[src/rtl/timer_irq.sv]
// timer_irq: programmable down-counting bus timer; raises a level IRQ on terminal count until software writes CTRL/PRESET.
// Define TIMER_PRESCALE_EN to add the PSC prescaler register at Addr 3.
module timer_irq #(
    parameter int CNT_W = 32,
    parameter int PSC_W = 8
) (
    input  logic        clk,
    input  logic        rst_n,
    input  logic [1:0]  Addr,
    input  logic        We,
    input  logic [31:0] DIn,
    output logic [31:0] DOut,
    output logic        IRQ
);

    typedef enum logic [1:0] {
        IDLE = 2'd0,
        LOAD = 2'd1,
        CNT  = 2'd2
    } state_e;

    localparam logic [1:0] ADDR_CTRL   = 2'd0;
    localparam logic [1:0] ADDR_PRESET = 2'd1;
    localparam logic [1:0] ADDR_COUNT  = 2'd2;
    localparam logic [1:0] ADDR_PSC    = 2'd3;
    localparam logic [1:0] MODE_RELOAD = 2'b01;

    state_e           state_q, state_d;
    logic             en_q, en_d;
    logic [1:0]       mode_q, mode_d;
    logic             im_q, im_d;
    logic [CNT_W-1:0] preset_q, preset_d;
    logic [CNT_W-1:0] count_q, count_d;
    logic             pending_q, pending_d;

    logic             ctrl_wr;
    logic             preset_wr;
    logic             tick;
    logic             term_hit;
    logic             hw_en_clr;
    logic [PSC_W-1:0] psc_val;

    assign ctrl_wr   = We && (Addr == ADDR_CTRL);
    assign preset_wr = We && (Addr == ADDR_PRESET);

`ifdef TIMER_PRESCALE_EN
    logic [PSC_W-1:0] psc_q, psc_d;
    logic [PSC_W-1:0] psc_cnt_q, psc_cnt_d;

    // The counting stage only acts on the cycle the prescaler wraps.
    assign tick    = (psc_cnt_q == psc_q);
    assign psc_val = psc_q;

    always_comb begin
        psc_d     = psc_q;
        psc_cnt_d = psc_cnt_q;
        if (We && (Addr == ADDR_PSC)) begin
            psc_d = DIn[PSC_W-1:0];
        end
        if (state_q == LOAD) begin
            psc_cnt_d = '0;
        end else if (state_q == CNT) begin
            psc_cnt_d = tick ? '0 : psc_cnt_q + PSC_W'(1);
        end
    end

    always_ff @(posedge clk or negedge rst_n) begin
        if (!rst_n) begin
            psc_q     <= '0;
            psc_cnt_q <= '0;
        end else begin
            psc_q     <= psc_d;
            psc_cnt_q <= psc_cnt_d;
        end
    end
`else
    assign tick    = 1'b1;
    assign psc_val = '0;
`endif

    // Terminal check comes before the decrement, so COUNT never wraps below zero.
    always_comb begin
        state_d   = state_q;
        count_d   = count_q;
        term_hit  = 1'b0;
        hw_en_clr = 1'b0;
        case (state_q)
            IDLE: begin
                if (en_q) begin
                    state_d = LOAD;
                end
            end
            LOAD: begin
                count_d = preset_q;
                state_d = CNT;
            end
            CNT: begin
                if (!en_q) begin
                    state_d = IDLE;
                end else if (tick) begin
                    if (count_q != '0) begin
                        count_d = count_q - CNT_W'(1);
                    end else begin
                        term_hit = 1'b1;
                        if (mode_q == MODE_RELOAD) begin
                            state_d = LOAD;
                        end else begin
                            hw_en_clr = 1'b1;
                            state_d   = IDLE;
                        end
                    end
                end
            end
            default: begin
                state_d = IDLE;
            end
        endcase
    end

    // Software CTRL writes override the hardware EN clear; a terminal count overrides a pending clear.
    always_comb begin
        en_d      = en_q;
        mode_d    = mode_q;
        im_d      = im_q;
        preset_d  = preset_q;
        pending_d = pending_q;
        if (hw_en_clr) begin
            en_d = 1'b0;
        end
        if (ctrl_wr) begin
            en_d   = DIn[0];
            mode_d = DIn[2:1];
            im_d   = DIn[3];
        end
        if (preset_wr) begin
            preset_d = DIn[CNT_W-1:0];
        end
        if (term_hit) begin
            pending_d = 1'b1;
        end else if (ctrl_wr || preset_wr) begin
            pending_d = 1'b0;
        end
    end

    always_ff @(posedge clk or negedge rst_n) begin
        if (!rst_n) begin
            state_q   <= IDLE;
            en_q      <= 1'b0;
            mode_q    <= 2'b00;
            im_q      <= 1'b0;
            preset_q  <= '0;
            count_q   <= '0;
            pending_q <= 1'b0;
        end else begin
            state_q   <= state_d;
            en_q      <= en_d;
            mode_q    <= mode_d;
            im_q      <= im_d;
            preset_q  <= preset_d;
            count_q   <= count_d;
            pending_q <= pending_d;
        end
    end

    always_comb begin
        case (Addr)
            ADDR_CTRL:   DOut = {28'b0, im_q, mode_q, en_q};
            ADDR_PRESET: DOut = 32'(preset_q);
            ADDR_COUNT:  DOut = 32'(count_q);
            default:     DOut = 32'(psc_val);
        endcase
    end

    assign IRQ = pending_q & im_q;

endmodule

[config.mk]
export PLATFORM = ihp-sg13g2
export DESIGN_NAME = timer_irq
export DESIGN_NICKNAME = d
export VERILOG_FILES = /design/src/rtl/timer_irq.sv
export SDC_FILE = /design/constraint.sdc
export NUM_CORES = 1
export LEC_CHECK = 0
export ABC_CLOCK_PERIOD_IN_PS = 2600
export BUFFER_PORTS_ARGS = -buffer_cell sg13g2_buf_4
export CAP_MARGIN = 15
export CORE_UTILIZATION = 60
export CTS_CLUSTER_DIAMETER = 30
export DETAILED_ROUTE_END_ITERATION = 16
export PLACE_DENSITY = 0.91
export SYNTH_ARGS = -nofsm -noshare
export SYNTH_HDL_FRONTEND = slang
export SYNTH_SLANG_ARGS = --single-unit
[constraint.sdc]
create_clock -name clk -period 2.6 [get_ports clk]
set_clock_uncertainty 0.05 [all_clocks]
set_input_delay 0.52 -clock clk [delete_from_list [all_inputs] [get_ports clk]]
set_output_delay 0.52 -clock clk [all_outputs]
set_load 0.01 [all_outputs]
[ihp-sg13g2_excerpts/config.mk]
# Some lines of ihp-sg13g2/config.mk
# The design's config.mk overrides what is set with ?=.
export DONT_USE_CELLS += \
sg13g2_lgcp_1 \
sg13g2_sighold \
sg13g2_slgcp_1 \
sg13g2_dfrbp_2
export MIN_ROUTING_LAYER    ?= Metal2
export MAX_ROUTING_LAYER    ?= Metal5
[ihp-sg13g2_excerpts/tech.lef]
# Some lines of ihp-sg13g2/lef/sg13g2_tech.lef
LAYER Metal2
  TYPE ROUTING ;
  DIRECTION VERTICAL ;
  PITCH 0.48 ;
  WIDTH 0.20 ;
END Metal2
LAYER Metal3
  TYPE ROUTING ;
  DIRECTION HORIZONTAL ;
  PITCH 0.42 ;
  WIDTH 0.20 ;
END Metal3
LAYER Metal4
  TYPE ROUTING ;
  DIRECTION VERTICAL ;
  PITCH 0.48 ;
  WIDTH 0.20 ;
END Metal4
LAYER Metal5
  TYPE ROUTING ;
  DIRECTION HORIZONTAL ;
  PITCH 0.42 ;
  WIDTH 0.20 ;
END Metal5
# Some lines of ihp-sg13g2/lef/sg13g2_stdcell.lef
SITE CoreSite
  CLASS CORE ;
  SIZE 0.48 BY 3.78 ;
END CoreSite
[ihp-sg13g2_excerpts/setRC.tcl]
# Some lines of ihp-sg13g2/setRC.tcl
# Resistance in kohm and capacitance in pF, per um of wire. Final timing uses extracted values instead.
set_layer_rc -layer Metal2 -resistance 2.53519E-03 -capacitance 1.69121E-04
set_layer_rc -layer Metal3 -resistance 1.54329E-03 -capacitance 1.82832E-04
set_layer_rc -layer Metal4 -resistance 6.31424E-04 -capacitance 1.66454E-04
set_layer_rc -layer Metal5 -resistance 6.84051E-04 -capacitance 8.57431E-05
set_wire_rc -signal -resistance 2.07259E-03 -capacitance 1.73072E-04
set_wire_rc -clock -resistance 2.48603E-03 -capacitance 1.44812E-04
[ihp-sg13g2_excerpts/cells.lib]
/* An excerpt, not the whole library; the values are those that the flow read. It holds, for a
   selection of cell families, the type with the most total area after synthesis of run 1. It also
   covers part of the worst setup path after synthesis of run 1. Some of that path's arcs have their
   delay table, in full. Everything else is left out. */
/* ihp-sg13g2/lib/sg13g2_stdcell_typ_1p20V_25C.lib */
library (sg13g2_stdcell_typ_1p20V_25C) {
  delay_model : table_lookup;
  capacitive_load_unit (1,pf);
  leakage_power_unit : "1pW";
  time_unit : "1ns";
  voltage_unit : "1V";
  input_threshold_pct_fall : 50;
  input_threshold_pct_rise : 50;
  nom_temperature : 25;
  nom_voltage : 1.2;
  output_threshold_pct_fall : 50;
  output_threshold_pct_rise : 50;
  slew_lower_threshold_pct_fall : 20;
  slew_lower_threshold_pct_rise : 20;
  slew_upper_threshold_pct_fall : 80;
  slew_upper_threshold_pct_rise : 80;
  operating_conditions (sg13g2_stdcell_typ_1p20V_25C) {
    process : 1;
    temperature : 25;
    voltage : 1.2;
  }
  lu_table_template (TIMING_DELAY_7x7ds1) {
    variable_1 : input_net_transition;
    variable_2 : total_output_net_capacitance;
  }
  cell (sg13g2_buf_1) {
    area : 7.2576;
    pin (X) {
      direction : "output";
      function : "A";
      max_capacitance : 0.3;
      timing () {
        related_pin : "A";
        timing_sense : positive_unate;
        timing_type : combinational;
        cell_rise (TIMING_DELAY_7x7ds1) {
          index_1 ("0.0186, 0.0966, 0.174, 0.3294, 0.6408, 1.263, 2.5074");
          index_2 ("0.001, 0.0234, 0.039, 0.0648, 0.108, 0.18, 0.3");
          values ( \
            "0.0497009, 0.115315, 0.158891, 0.230819, 0.350969, 0.551218, 0.884669", \
            "0.0829743, 0.149228, 0.192875, 0.26469, 0.385024, 0.585176, 0.91895", \
            "0.103788, 0.170779, 0.214343, 0.286279, 0.406452, 0.606907, 0.940268", \
            "0.132908, 0.202704, 0.246186, 0.317797, 0.437829, 0.63809, 0.971759", \
            "0.172056, 0.249008, 0.292117, 0.363637, 0.483223, 0.683356, 1.01661", \
            "0.224761, 0.315172, 0.358203, 0.429152, 0.5489, 0.747993, 1.08054", \
            "0.295565, 0.406667, 0.45348, 0.525325, 0.64542, 0.845755, 1.1786" \
          );
        }
      }
    }
    pin (A) {
      direction : "input";
      capacitance : 0.00226339;
      rise_capacitance : 0.00229273;
      fall_capacitance : 0.00223405;
    }
  }
  cell (sg13g2_dfrbpq_1) {
    area : 48.9888;
    cell_leakage_power : 510.516;
    pin (Q) {
      direction : "output";
      function : "IQ";
      max_capacitance : 0.3;
    }
    pin (CLK) {
      direction : "input";
      capacitance : 0.00276968;
      rise_capacitance : 0.00296935;
      fall_capacitance : 0.00253673;
    }
    pin (D) {
      direction : "input";
      capacitance : 0.00141962;
      rise_capacitance : 0.00140953;
      fall_capacitance : 0.00142972;
    }
    pin (RESET_B) {
      direction : "input";
      capacitance : 0.00508666;
      rise_capacitance : 0.00509659;
      fall_capacitance : 0.00507838;
    }
    ff (IQ,IQN) {
      clear : "RESET_B'";
      clocked_on : "CLK";
      next_state : "D";
    }
  }
  cell (sg13g2_inv_1) {
    area : 5.4432;
    pin (Y) {
      direction : "output";
      function : "!(A)";
      max_capacitance : 0.3;
      timing () {
        related_pin : "A";
        timing_sense : negative_unate;
        timing_type : combinational;
        cell_rise (TIMING_DELAY_7x7ds1) {
          index_1 ("0.0186, 0.0966, 0.174, 0.3294, 0.6408, 1.263, 2.5074");
          index_2 ("0.001, 0.0234, 0.039, 0.0648, 0.108, 0.18, 0.3");
          values ( \
            "0.0205647, 0.0848969, 0.128137, 0.199515, 0.318905, 0.518173, 0.849492", \
            "0.0398334, 0.127379, 0.172342, 0.243951, 0.363448, 0.563548, 0.894211", \
            "0.0494593, 0.16103, 0.211237, 0.285953, 0.405855, 0.604919, 0.93662", \
            "0.06145, 0.213087, 0.276414, 0.363301, 0.491278, 0.693125, 1.02497", \
            "0.0755205, 0.288689, 0.374069, 0.487653, 0.64212, 0.86334, 1.20383", \
            "0.0904964, 0.386189, 0.508826, 0.663145, 0.869187, 1.1435, 1.52963", \
            "0.103076, 0.507299, 0.680755, 0.904929, 1.19043, 1.56201, 2.05537" \
          );
        }
      }
    }
    pin (A) {
      direction : "input";
      capacitance : 0.00286745;
      rise_capacitance : 0.0029192;
      fall_capacitance : 0.00281571;
    }
  }
  cell (sg13g2_mux2_1) {
    area : 18.144;
    cell_leakage_power : 246.339;
    pin (X) {
      direction : "output";
      function : "(!S*A0)+(S*A1)";
      max_capacitance : 0.3;
    }
    pin (A0) {
      direction : "input";
      capacitance : 0.00278055;
      rise_capacitance : 0.00282301;
      fall_capacitance : 0.00273808;
    }
    pin (A1) {
      direction : "input";
      capacitance : 0.00288461;
      rise_capacitance : 0.0029269;
      fall_capacitance : 0.00284232;
    }
    pin (S) {
      direction : "input";
      capacitance : 0.00505031;
      rise_capacitance : 0.00509659;
      fall_capacitance : 0.00500403;
    }
  }
  cell (sg13g2_o21ai_1) {
    area : 9.072;
    cell_leakage_power : 126.64;
    pin (Y) {
      direction : "output";
      function : "!((A1+A2)*B1)";
      max_capacitance : 0.3;
    }
    pin (A1) {
      direction : "input";
      capacitance : 0.00337155;
      rise_capacitance : 0.00346418;
      fall_capacitance : 0.00327892;
    }
    pin (A2) {
      direction : "input";
      capacitance : 0.0033406;
      rise_capacitance : 0.00352754;
      fall_capacitance : 0.00315366;
    }
    pin (B1) {
      direction : "input";
      capacitance : 0.00320963;
      rise_capacitance : 0.00329962;
      fall_capacitance : 0.00311964;
    }
  }
}
### Use of the excerpt's cells after synthesis of run 1

Cells by type:

| cell | number | area of all instances (sq um) |
|---|---|---|
| dfrbpq_1 | 71 | 3478.2 |
| mux2_1 | 34 | 616.9 |
| o21ai_1 | 61 | 553.4 |
| inv_1 | 44 | 239.5 |
| buf_1 | 26 | 188.7 |
| other types (23) | 204 | 2006.8 |
| total | 440 | 7083.5 |

### Worst setup path after synthesis of run 1, arc by arc

OpenSTA, ideal clock, no wires.

| start of the path | value |
|---|---|
| path kind | input to output |
| input arrival | 0.5200 ns |

Arcs:

| cell | timing arc | edges | input slew (ns) | load capacitance (pF) | arc delay (ns) |
|---|---|---|---|---|---|
| buf_1 | A -> X | fall -> fall | 0.0000 | 0.0226 | 0.0978 |
| nor2b_1 | A -> Y | fall -> rise | 0.0774 | 0.0023 | 0.0608 |
| buf_1 | A -> X | rise -> rise | 0.0499 | 0.0298 | 0.1467 |
| buf_1 | A -> X | rise -> rise | 0.1294 | 0.0315 | 0.1809 |
| a22oi_1 | A2 -> Y | rise -> fall | 0.1367 | 0.0028 | 0.0980 |
| inv_1 | A -> Y | fall -> rise | 0.0595 | 0.0100 | 0.0614 |

| end of the path | value |
|---|---|
| arrival | 1.1656 ns |
| data required time | 2.0300 ns |
| slack | 0.8644 ns |

==> reports/results.txt, run 1 <==
Status = complete, but fails checks
Failing checks = max-fanout violations
CTS tree = built
Post-CTS setup buffer count = 0
Chip width = 144 um
H-Tree Depth = 4
Tcrit/Tclk final = 82.0%
Post-DR wirelength/cell = 27.7 um
Worst min-delay path class = reg2reg
Slew headroom = 82.3%
Utilization after layout = 75.2%
IO Pins = 70
First-pass GRT wire length = 24.1 mm
Cell Area, Placed = 8150 um^2
Post-Place Setup Slack = 506 ps
Share of cells above drive strength 1 = 18.0%
Initial Utilization = 62.0%
Max Cap Viol = 0
TAP cells = 0
Vias per cell = 7.00
Root Driver = buf_4
Wire length on Metal3 = 6.25 mm
Core ar. = 11,400 um^2
Crit path time final = 2130 ps
Cts hold-fix bufs = 0
# DRC = 0
Synthesized flop and latch total = 71
Avg Cell Area, Syn = 16.1 um^2
Metal4 WL post-DR = 998 um
Min Hold Slack = 264 ps
Post-Syn Area = 7090 um^2
GRT Util Overall = 10.4%
Final Net Count = 574
Placer Congestion = 0.502
Fmax = 0.469 GHz
Worst slew pin tran = 443 ps
Synth top area cells = dfrbpq_1 49%, mux2_1 8.7%, o21ai_1 7.8%, a22oi_1 6.9%, a21oi_1 3.7%
Worst Path Max Fanout = 8
Cells after synthesis = 440
Post-synth top area cell = dfrbpq_1
Fill cell count = 480
Post-Place Cells = 518
Total power = 4.03 mW
Register area share after synthesis = 49.1%
RSZ-0062 raised after global routing = no
Prevailing post-synth register cell = dfrbpq_1
First-iteration detailed-routing DRC count = 486
Clock-pin slew on the worst setup and hold paths = 30 ps
Post-synth top area share = 49.1%
Critical Path End Type = primary output
Final wirelength = 15.1 mm
Wl on Metal2 = 7.80 mm
Layout area overhead = 21.3%
Max clock buf depth = 2
Clock latency on the worst-skew pair = 340 ps
Final hold vios = 0
Final ANT Viol Nets = 0
Estimated wirelength of the detail-placed design = 11.4 mm
Post-layout instance area = 8590 um^2
Most numerous cell in the Yosys netlist = dfrbpq_1
Ant diodes = 0
Pins over their fanout limit = 1
Final Worst Setup Slack = 469 ps
Inserted Clock Buffers = 17
Worst EP required = 2030 ps
Setup TNS = 0 ps
PortBufs = 69
Non-filler cells, final = 544
Max-slew violation count = 0
Grt ovf = 0
Synth cell types = 28
Critical path class = in2out
Vias in the first global route = 3,751
Vias = 3,809
Cell Rows = 28
P_leak = 245 nW
Yosys warns = 1
PD cells = 469 nW/um^2
Syn_nets = 477
Most instantiated cells after synthesis = 71 x dfrbpq_1, 61 x o21ai_1, 45 x a22oi_1, 44 x inv_1, 34 x mux2_1
Largest net degree at the start of global routing = 17
Post-CTS Resized = 0
CP Launch Type = input port
Initial antenna violation count = 0
Crit path DAT = 1560 ps
Max VDD drop = 0.00460 V
Die Area = 20,600 um^2
Drt pass-1 iters = 5
Clk sink count = 71
Final setup viols = 0
Die Ht = 144 um
[metal layers]
layer | share of wire [%] | vias up | track usage, %
Metal5 | 0.10 | - | 0
Metal4 | 6.6 | 4 | 0.271
Metal3 | 41 | 202 | 15.1
Metal2 | 52 | 1774 | 27.8
Metal1 | - | 1829 | -
[where the power goes]
group	internal, mW	total [mW]	switching [mW]
clock	0.474	0.785	0.311
combinational	0.445	1.03	0.581
sequential	1.95	2.22	0.266
total	2.87	4.03	1.16
[cells in the final DEF, fill, tap and decap left out]
cell and count:
a21o_1 4, or2_1 4, nand2b_1 6, a22oi_1 45
and4_1 1, nand3b_1 3, dfrbpq_1 71, nand2_1 19
or4_1 5, nand3_1 11, nand4_1 6, a21oi_1 29
nor3_1 11, nor4_1 7, and2_1 7, a21oi_2 1
buf_1 37, nor3_2 2, nor2_1 21, buf_8 17
nor2b_1 8, o21ai_1 61, inv_1 53, buf_2 4
or3_1 3, mux2_1 34, buf_4 72, inv_4 1
nor4_2 1
[worst paths after layout]
| kind | start | end | slack [ps] | depth (start not counted) |
|---|---|---|---|---|
| worst max-delay path | Addr[0] | DOut[17] | 470 | 6 |
| worst min-delay path | mode_q[0] | state_q[0] | 260 | 2 |
| worst max register to register | count_q[0] | count_q[25] | 570 | 8 |
| worst min register to register | mode_q[0] | state_q[0] | 260 | 2 |
| max in group asynchronous | rst_n | preset_q[8] | 1460 | 4 |
| min in group asynchronous | rst_n | mode_q[1] | 340 | 1 |
[state kept, by name (all words and copies together) (netlist names)]
register	flops
state_q	2
count_q	32
im_q	1
pending_q	1
en_q	1
mode_q	2
preset_q	32
[critical path, stage by stage]
cell and delay, ps:
buf_4 80, nor2b_1 380, buf_1 290, a22oi_1 140, inv_1 50, buf_4 90
[layout make-up]
cell class                 instances  area, um^2  share of cell area, %
timing repair buffer             113        1360                   15.8
sequential                        71        3480                   40.5
multi-input combinational        289        3060                   35.7
clock buffer                      17         392                   4.56
clock inverter                     9        49.0                  0.570
inverter                          45         250                   2.91
[kinds of logic after synthesis]
| family | share of synthesized area [%] |
|---|---|
| AOI/OAI and AO/OA | 19.3 |
| and+or+nand+nor | 15.2 |
| buffers and inverters | 7.66 |
| DFF | 49.1 |
| muxes | 8.71 |
No activity file was read; power rests on OpenSTA's default activity.
==> run 2: changes to the inputs <==
- ABC_CLOCK_PERIOD_IN_PS: 2600 -> 1800
- CORE_UTILIZATION: 60 -> 51
- PLACE_DENSITY: 0.91 -> 0.83
- clock period: 2.6 -> 1.8 ns (I/O delays scaled with it)
==> run 2 against run 1 <==
  * The run still ends with max-fanout violations unresolved
  * Design area is 0.95% higher
  * Sequential share of layout area down 0.38 points
  * Routed wire length fell by 0.13%
  * Setup slack worse by 380 ps
  * Non-clock buffer count up 13
  * Combinational power grew 46%
  * Critical path depth rose by 2
  * Global-route usage shrank 1.4 points
  * Critical endpoint is now count_q[29]
==> reports/results.txt, run 2 (synthesis gave the netlist of run 1 again) <==
Status = complete, but fails checks
Failing checks = max-fanout violations
Worst min-delay path class = in2reg
Sequential Area = 3480 um^2
IO Pins = 70
PortBufs = 69
Worst Path Max Fanout = 8
Max VDD drop = 0.00810 V
Worst R2R Setup Slack = 90 ps
Vias = 3,725
Root Driver = buf_4
Worst R2R Path Depth = 8
RR Startpoint = count_q[5]
Clk sink count = 71
Vias per cell = 6.69
RR Endpoint = count_q[29]
Die Area = 23,400 um^2
Clock latency on the worst-skew pair = 330 ps
Vias in the first global route = 3,729
Clock-pin slew on the worst setup and hold paths = 30 ps
Fill cell count = 648
RSZ-0062 raised after global routing = no
# DRC = 0
Wire length on Metal3 = 6.31 mm
Wl on Metal2 = 7.84 mm
Inserted Clock Buffers = 17
Final ANT Viol Nets = 0
Most frequent cells in the layout = 71 x buf_4, 71 x dfrbpq_1, 61 x o21ai_1
Post-DR wirelength/cell = 27.0 um
Final wirelength = 15.0 mm
Fmax = 0.585 GHz
Setup TNS = 0 ps
Ant diodes = 0
Final hold vios = 0
Worst slew pin tran = 298 ps
Final Net Count = 587
Metal4 WL post-DR = 892 um
Crit path time final = 1710 ps
Hold Path Depth = 3
Slew headroom = 88.1%
Max-slew violation count = 0
CP Launch Type = flip-flop
H-Tree Depth = 4
Grt ovf = 0
Die Ht = 153 um
Drt pass-1 iters = 4
Largest net degree at the start of global routing = 17
Critical Path End Type = flip-flop
Area used by multi-input combinational logic = 3070 um^2
Estimated wirelength of the detail-placed design = 11.7 mm
GRT Util Overall = 9.04%
Crit path DAT = 1860 ps
Worst EP required = 1950 ps
Largest regs = count_q: 32 flops, preset_q: 32 flops
PD cells = 670 nW/um^2
Max Cap Viol = 0
Final setup viols = 0
Hold Path Sink = mode_q[0]
TAP cells = 0
First-iteration detailed-routing DRC count = 304
Critical path class = reg2reg
First-pass GRT wire length = 24.5 mm
CTS tree = built
Pins over their fanout limit = 1
Placer Congestion = 0.485
Max clock buf depth = 2
Core ar. = 13,300 um^2
Initial Utilization = 53.1%
Min Hold Slack = 155 ps
Hold path startpoint = DIn[1]
Cell Rows = 30
Share of cells above drive strength 1 = 18.0%
Initial antenna violation count = 0
Chip width = 153 um
P_leak = 355 nW
Post-CTS setup buffer count = 0
Tcrit/Tclk final = 95.0%
Layout area overhead = 22.4%
[run 2: cell count changes in the layout (fill, tap and decap cells not counted)]
cell	previous run	this run
buf_1	37	49
buf_2	4	7
buf_4	72	71
buf_8	17	16
nand2b_1	6	5
nand2b_2	0	1
[run 2: how the worst max path moves through the flow]
stage               startpoint          end  slack [ps]
global route        count_q[0]  count_q[29]           6
detailed placement  count_q[0]  count_q[29]         140
floorplan           count_q[0]  count_q[25]         330
global placement    count_q[0]  count_q[25]         210
finish              count_q[5]  count_q[29]          90
CTS                 count_q[0]  count_q[29]         120
[run 2: power breakdown]
group | internal (mW) | total, mW | switching (mW)
combinational | 0.663 | 1.50 | 0.835
sequential | 2.82 | 3.19 | 0.373
clock | 0.684 | 1.12 | 0.437
[run 2: metrics by stage]
step | util (%) | worst slack [ps] | cells | total power, mW | area (um^2)
CTS | 65.0 | 122 | 557 | 5.82 | 8670
detailed placement | 61.7 | 144 | 531 | 4.67 | 8230
global placement | 61.7 | 210 | 531 | 4.60 | 8230
finish | 65.0 | 90.2 | 557 | 5.81 | 8670
global route | 65.0 | 6.28 | 557 | 6.13 | 8670
floorplan | - | 334 | 440 | 4.09 | 7090
[run 2: worst max-delay path: stages (launching register included)]
cell	delay [ps]
dfrbpq_1	210
nor3_1	180
nand4_1	230
buf_2	170
buf_1	150
nor2b_1	230
nand3_1	170
o21ai_1	90
a22oi_1	100
[run 2: repair_timing]
action,4_1_cts,5_1_grt
endpoints found under the setup margin,0,7
hold buffers,0,0
resized for setup,0,2
[run 2: cell type report]
cell class	instances	area share, %
clock buffers	17	4.52
clock inverters	9	0.565
inverters	45	2.89
flip-flops and latches	71	40.1
multi-input cells	289	35.4
repair buffers	126	16.5
[run 2: per-layer routing]
metal	share of wire, %	vias up	track usage, %
Metal4	5.9	2	0.331
Metal2	52	1722	23.5
Metal1	-	1849	-
Metal3	42	152	13.6
Metal5	0.033	-	0
==> run 3: changes to the inputs <==
- BUFFER_PORTS_ARGS: -buffer_cell sg13g2_buf_4 -> -buffer_cell sg13g2_buf_2
- CELL_PAD_IN_SITES_DETAIL_PLACEMENT: unset -> 0
- CELL_PAD_IN_SITES_GLOBAL_PLACEMENT: unset -> 1
- CORE_UTILIZATION: 51 -> 41
==> run 3 against run 2 <==
  * Non-clock buffer count is 3 higher
  * The run still ends with max-fanout violations unresolved
  * Largest power group unchanged
  * Worst hold slack got worse by 12 ps
  * Setup slack improved by 22 ps
  * Via count shrank 3.2%
  * Die area increased by 19%
  * Total power shrank 0.79%
  * Sequential cell count stayed put
  * Maximum frequency rose by 1.3%
  * Design area down 3.5%
  * Global-route usage fell by 1.4 points
==> reports/results.txt, run 3 (synthesis gave the netlist of run 1 again) <==
Status = complete, but fails checks
Failing checks = max-fanout violations
Cell Rows = 34
Worst EP required = 1390 ps
Slew headroom = 82.3%
Root Driver = buf_4
Crit path DAT = 1280 ps
Share of cells above drive strength 1 = 17.9%
Tcrit/Tclk final = 93.8%
Worst R2R Setup Slack = 130 ps
Estimated wirelength of the detail-placed design = 11.9 mm
Fmax = 0.593 GHz
Grt ovf = 0
Max Cap Viol = 0
Crit path from = Addr[1]
Critical path class = in2out
Hold Path Depth = 3
Hold Path Sink = en_q
Largest regs = count_q: 32 flops, preset_q: 32 flops
Die Ht = 166 um
Utilization after layout = 49.7%
Final hold vios = 0
Post-layout instance area = 8370 um^2
Max clock buf depth = 2
Layout area overhead = 18.1%
Post-CTS setup buffer count = 0
TAP cells = 0
Final ANT Viol Nets = 0
Worst min-delay path class = in2reg
Core ar. = 16,800 um^2
Clock-pin slew on the worst setup and hold paths = 30 ps
RR Startpoint = count_q[0]
Hold path startpoint = DIn[0]
Worst R2R Path Depth = 9
Crit path time final = 1690 ps
CP Launch Type = input port
Die Area = 27,700 um^2
Final setup viols = 0
First-iteration detailed-routing DRC count = 197
Post-CTS Resized = 0
Drt pass-1 iters = 4
Vias = 3,607
Cts hold-fix bufs = 0
Vias in the first global route = 3,786
Commonest non-fill, non-tap cell in the layout = buf_2
Post-DR wirelength/cell = 27.3 um
# DRC = 0
Cell Area, Placed = 7910 um^2
Critical Path End Type = primary output
H-Tree Depth = 4
CTS tree = built
P_leak = 575 nW
Vias per cell = 6.44
Worst Path Max Fanout = 8
Min Hold Slack = 143 ps
Largest net degree at the start of global routing = 17
Final wirelength = 15.3 mm
Clk sink count = 71
PortBufs = 69
Max VDD drop = 0.00474 V
Most frequent cells in the layout = 74 x buf_2, 71 x dfrbpq_1, 61 x o21ai_1
Max-slew violation count = 0
IO Pins = 70
Pins over their fanout limit = 1
Placer Congestion = 0.486
GRT Util Overall = 7.65%
First-pass GRT wire length = 24.4 mm
Worst slew pin tran = 443 ps
Chip width = 166 um
Inserted Clock Buffers = 17
PD cells = 689 nW/um^2
Setup TNS = 0 ps
Final Net Count = 590
Initial antenna violation count = 0
Clock latency on the worst-skew pair = 340 ps
Ant diodes = 0
RR Endpoint = count_q[21]
Initial Utilization = 42.1%
## run 3: routing by layer
layer,vias up,part of all wire (%),global-route usage [%],wire length [um]
Metal2,1685,53,19.8,8050
Metal1,1844,-,-,-
Metal4,2,2.8,0,428
Metal3,76,44,11.7,6790
Metal5,-,0.24,0,36
## run 3: area by class of cell
cell class              instances  area, um^2
clock inverters                 9        49.0
multi-input cells             289        3060
fillers                       995        8470
flip-flops and latches         71        3480
repair buffers                129        1140
clock buffers                  17         392
inverters                      45         250
## run 3: worst max-delay path, stage by stage
cell,delay [ps]
buf_2,100
nor2b_1,400
buf_2,220
a22oi_1,80
inv_1,40
buf_2,80
## run 3: how the worst max path moves through the flow
| stage | end | cells after the start |
|---|---|---|
| after CTS | DOut[31] | 6 |
| final | DOut[11] | 6 |
| after detailed placement | DOut[31] | 6 |
| after global placement | DOut[11] | 6 |
| after global routing | count_q[23] | 8 |
| after floorplan | count_q[25] | 8 |
## run 3: stage by stage
| step | instances | setup WS (ps) | power, mW |
|---|---|---|---|
| 3_5_place_dp | 532 | 136 | 4.62 |
| 6_report | 560 | 112 | 5.77 |
| 3_3_place_gp | 532 | 144 | 4.58 |
| 2_1_floorplan | 440 | 334 | 4.09 |
| 4_1_cts | 558 | 125 | 5.77 |
| 5_1_grt | 560 | -0.700 | 6.09 |
## run 3: report_power, final
| part | switching [mW] | internal (mW) |
|---|---|---|
| Clock | 0.455 | 0.685 |
| Sequential | 0.364 | 2.82 |
| Combinational | 0.833 | 0.610 |
| Total | 1.65 | 4.11 |
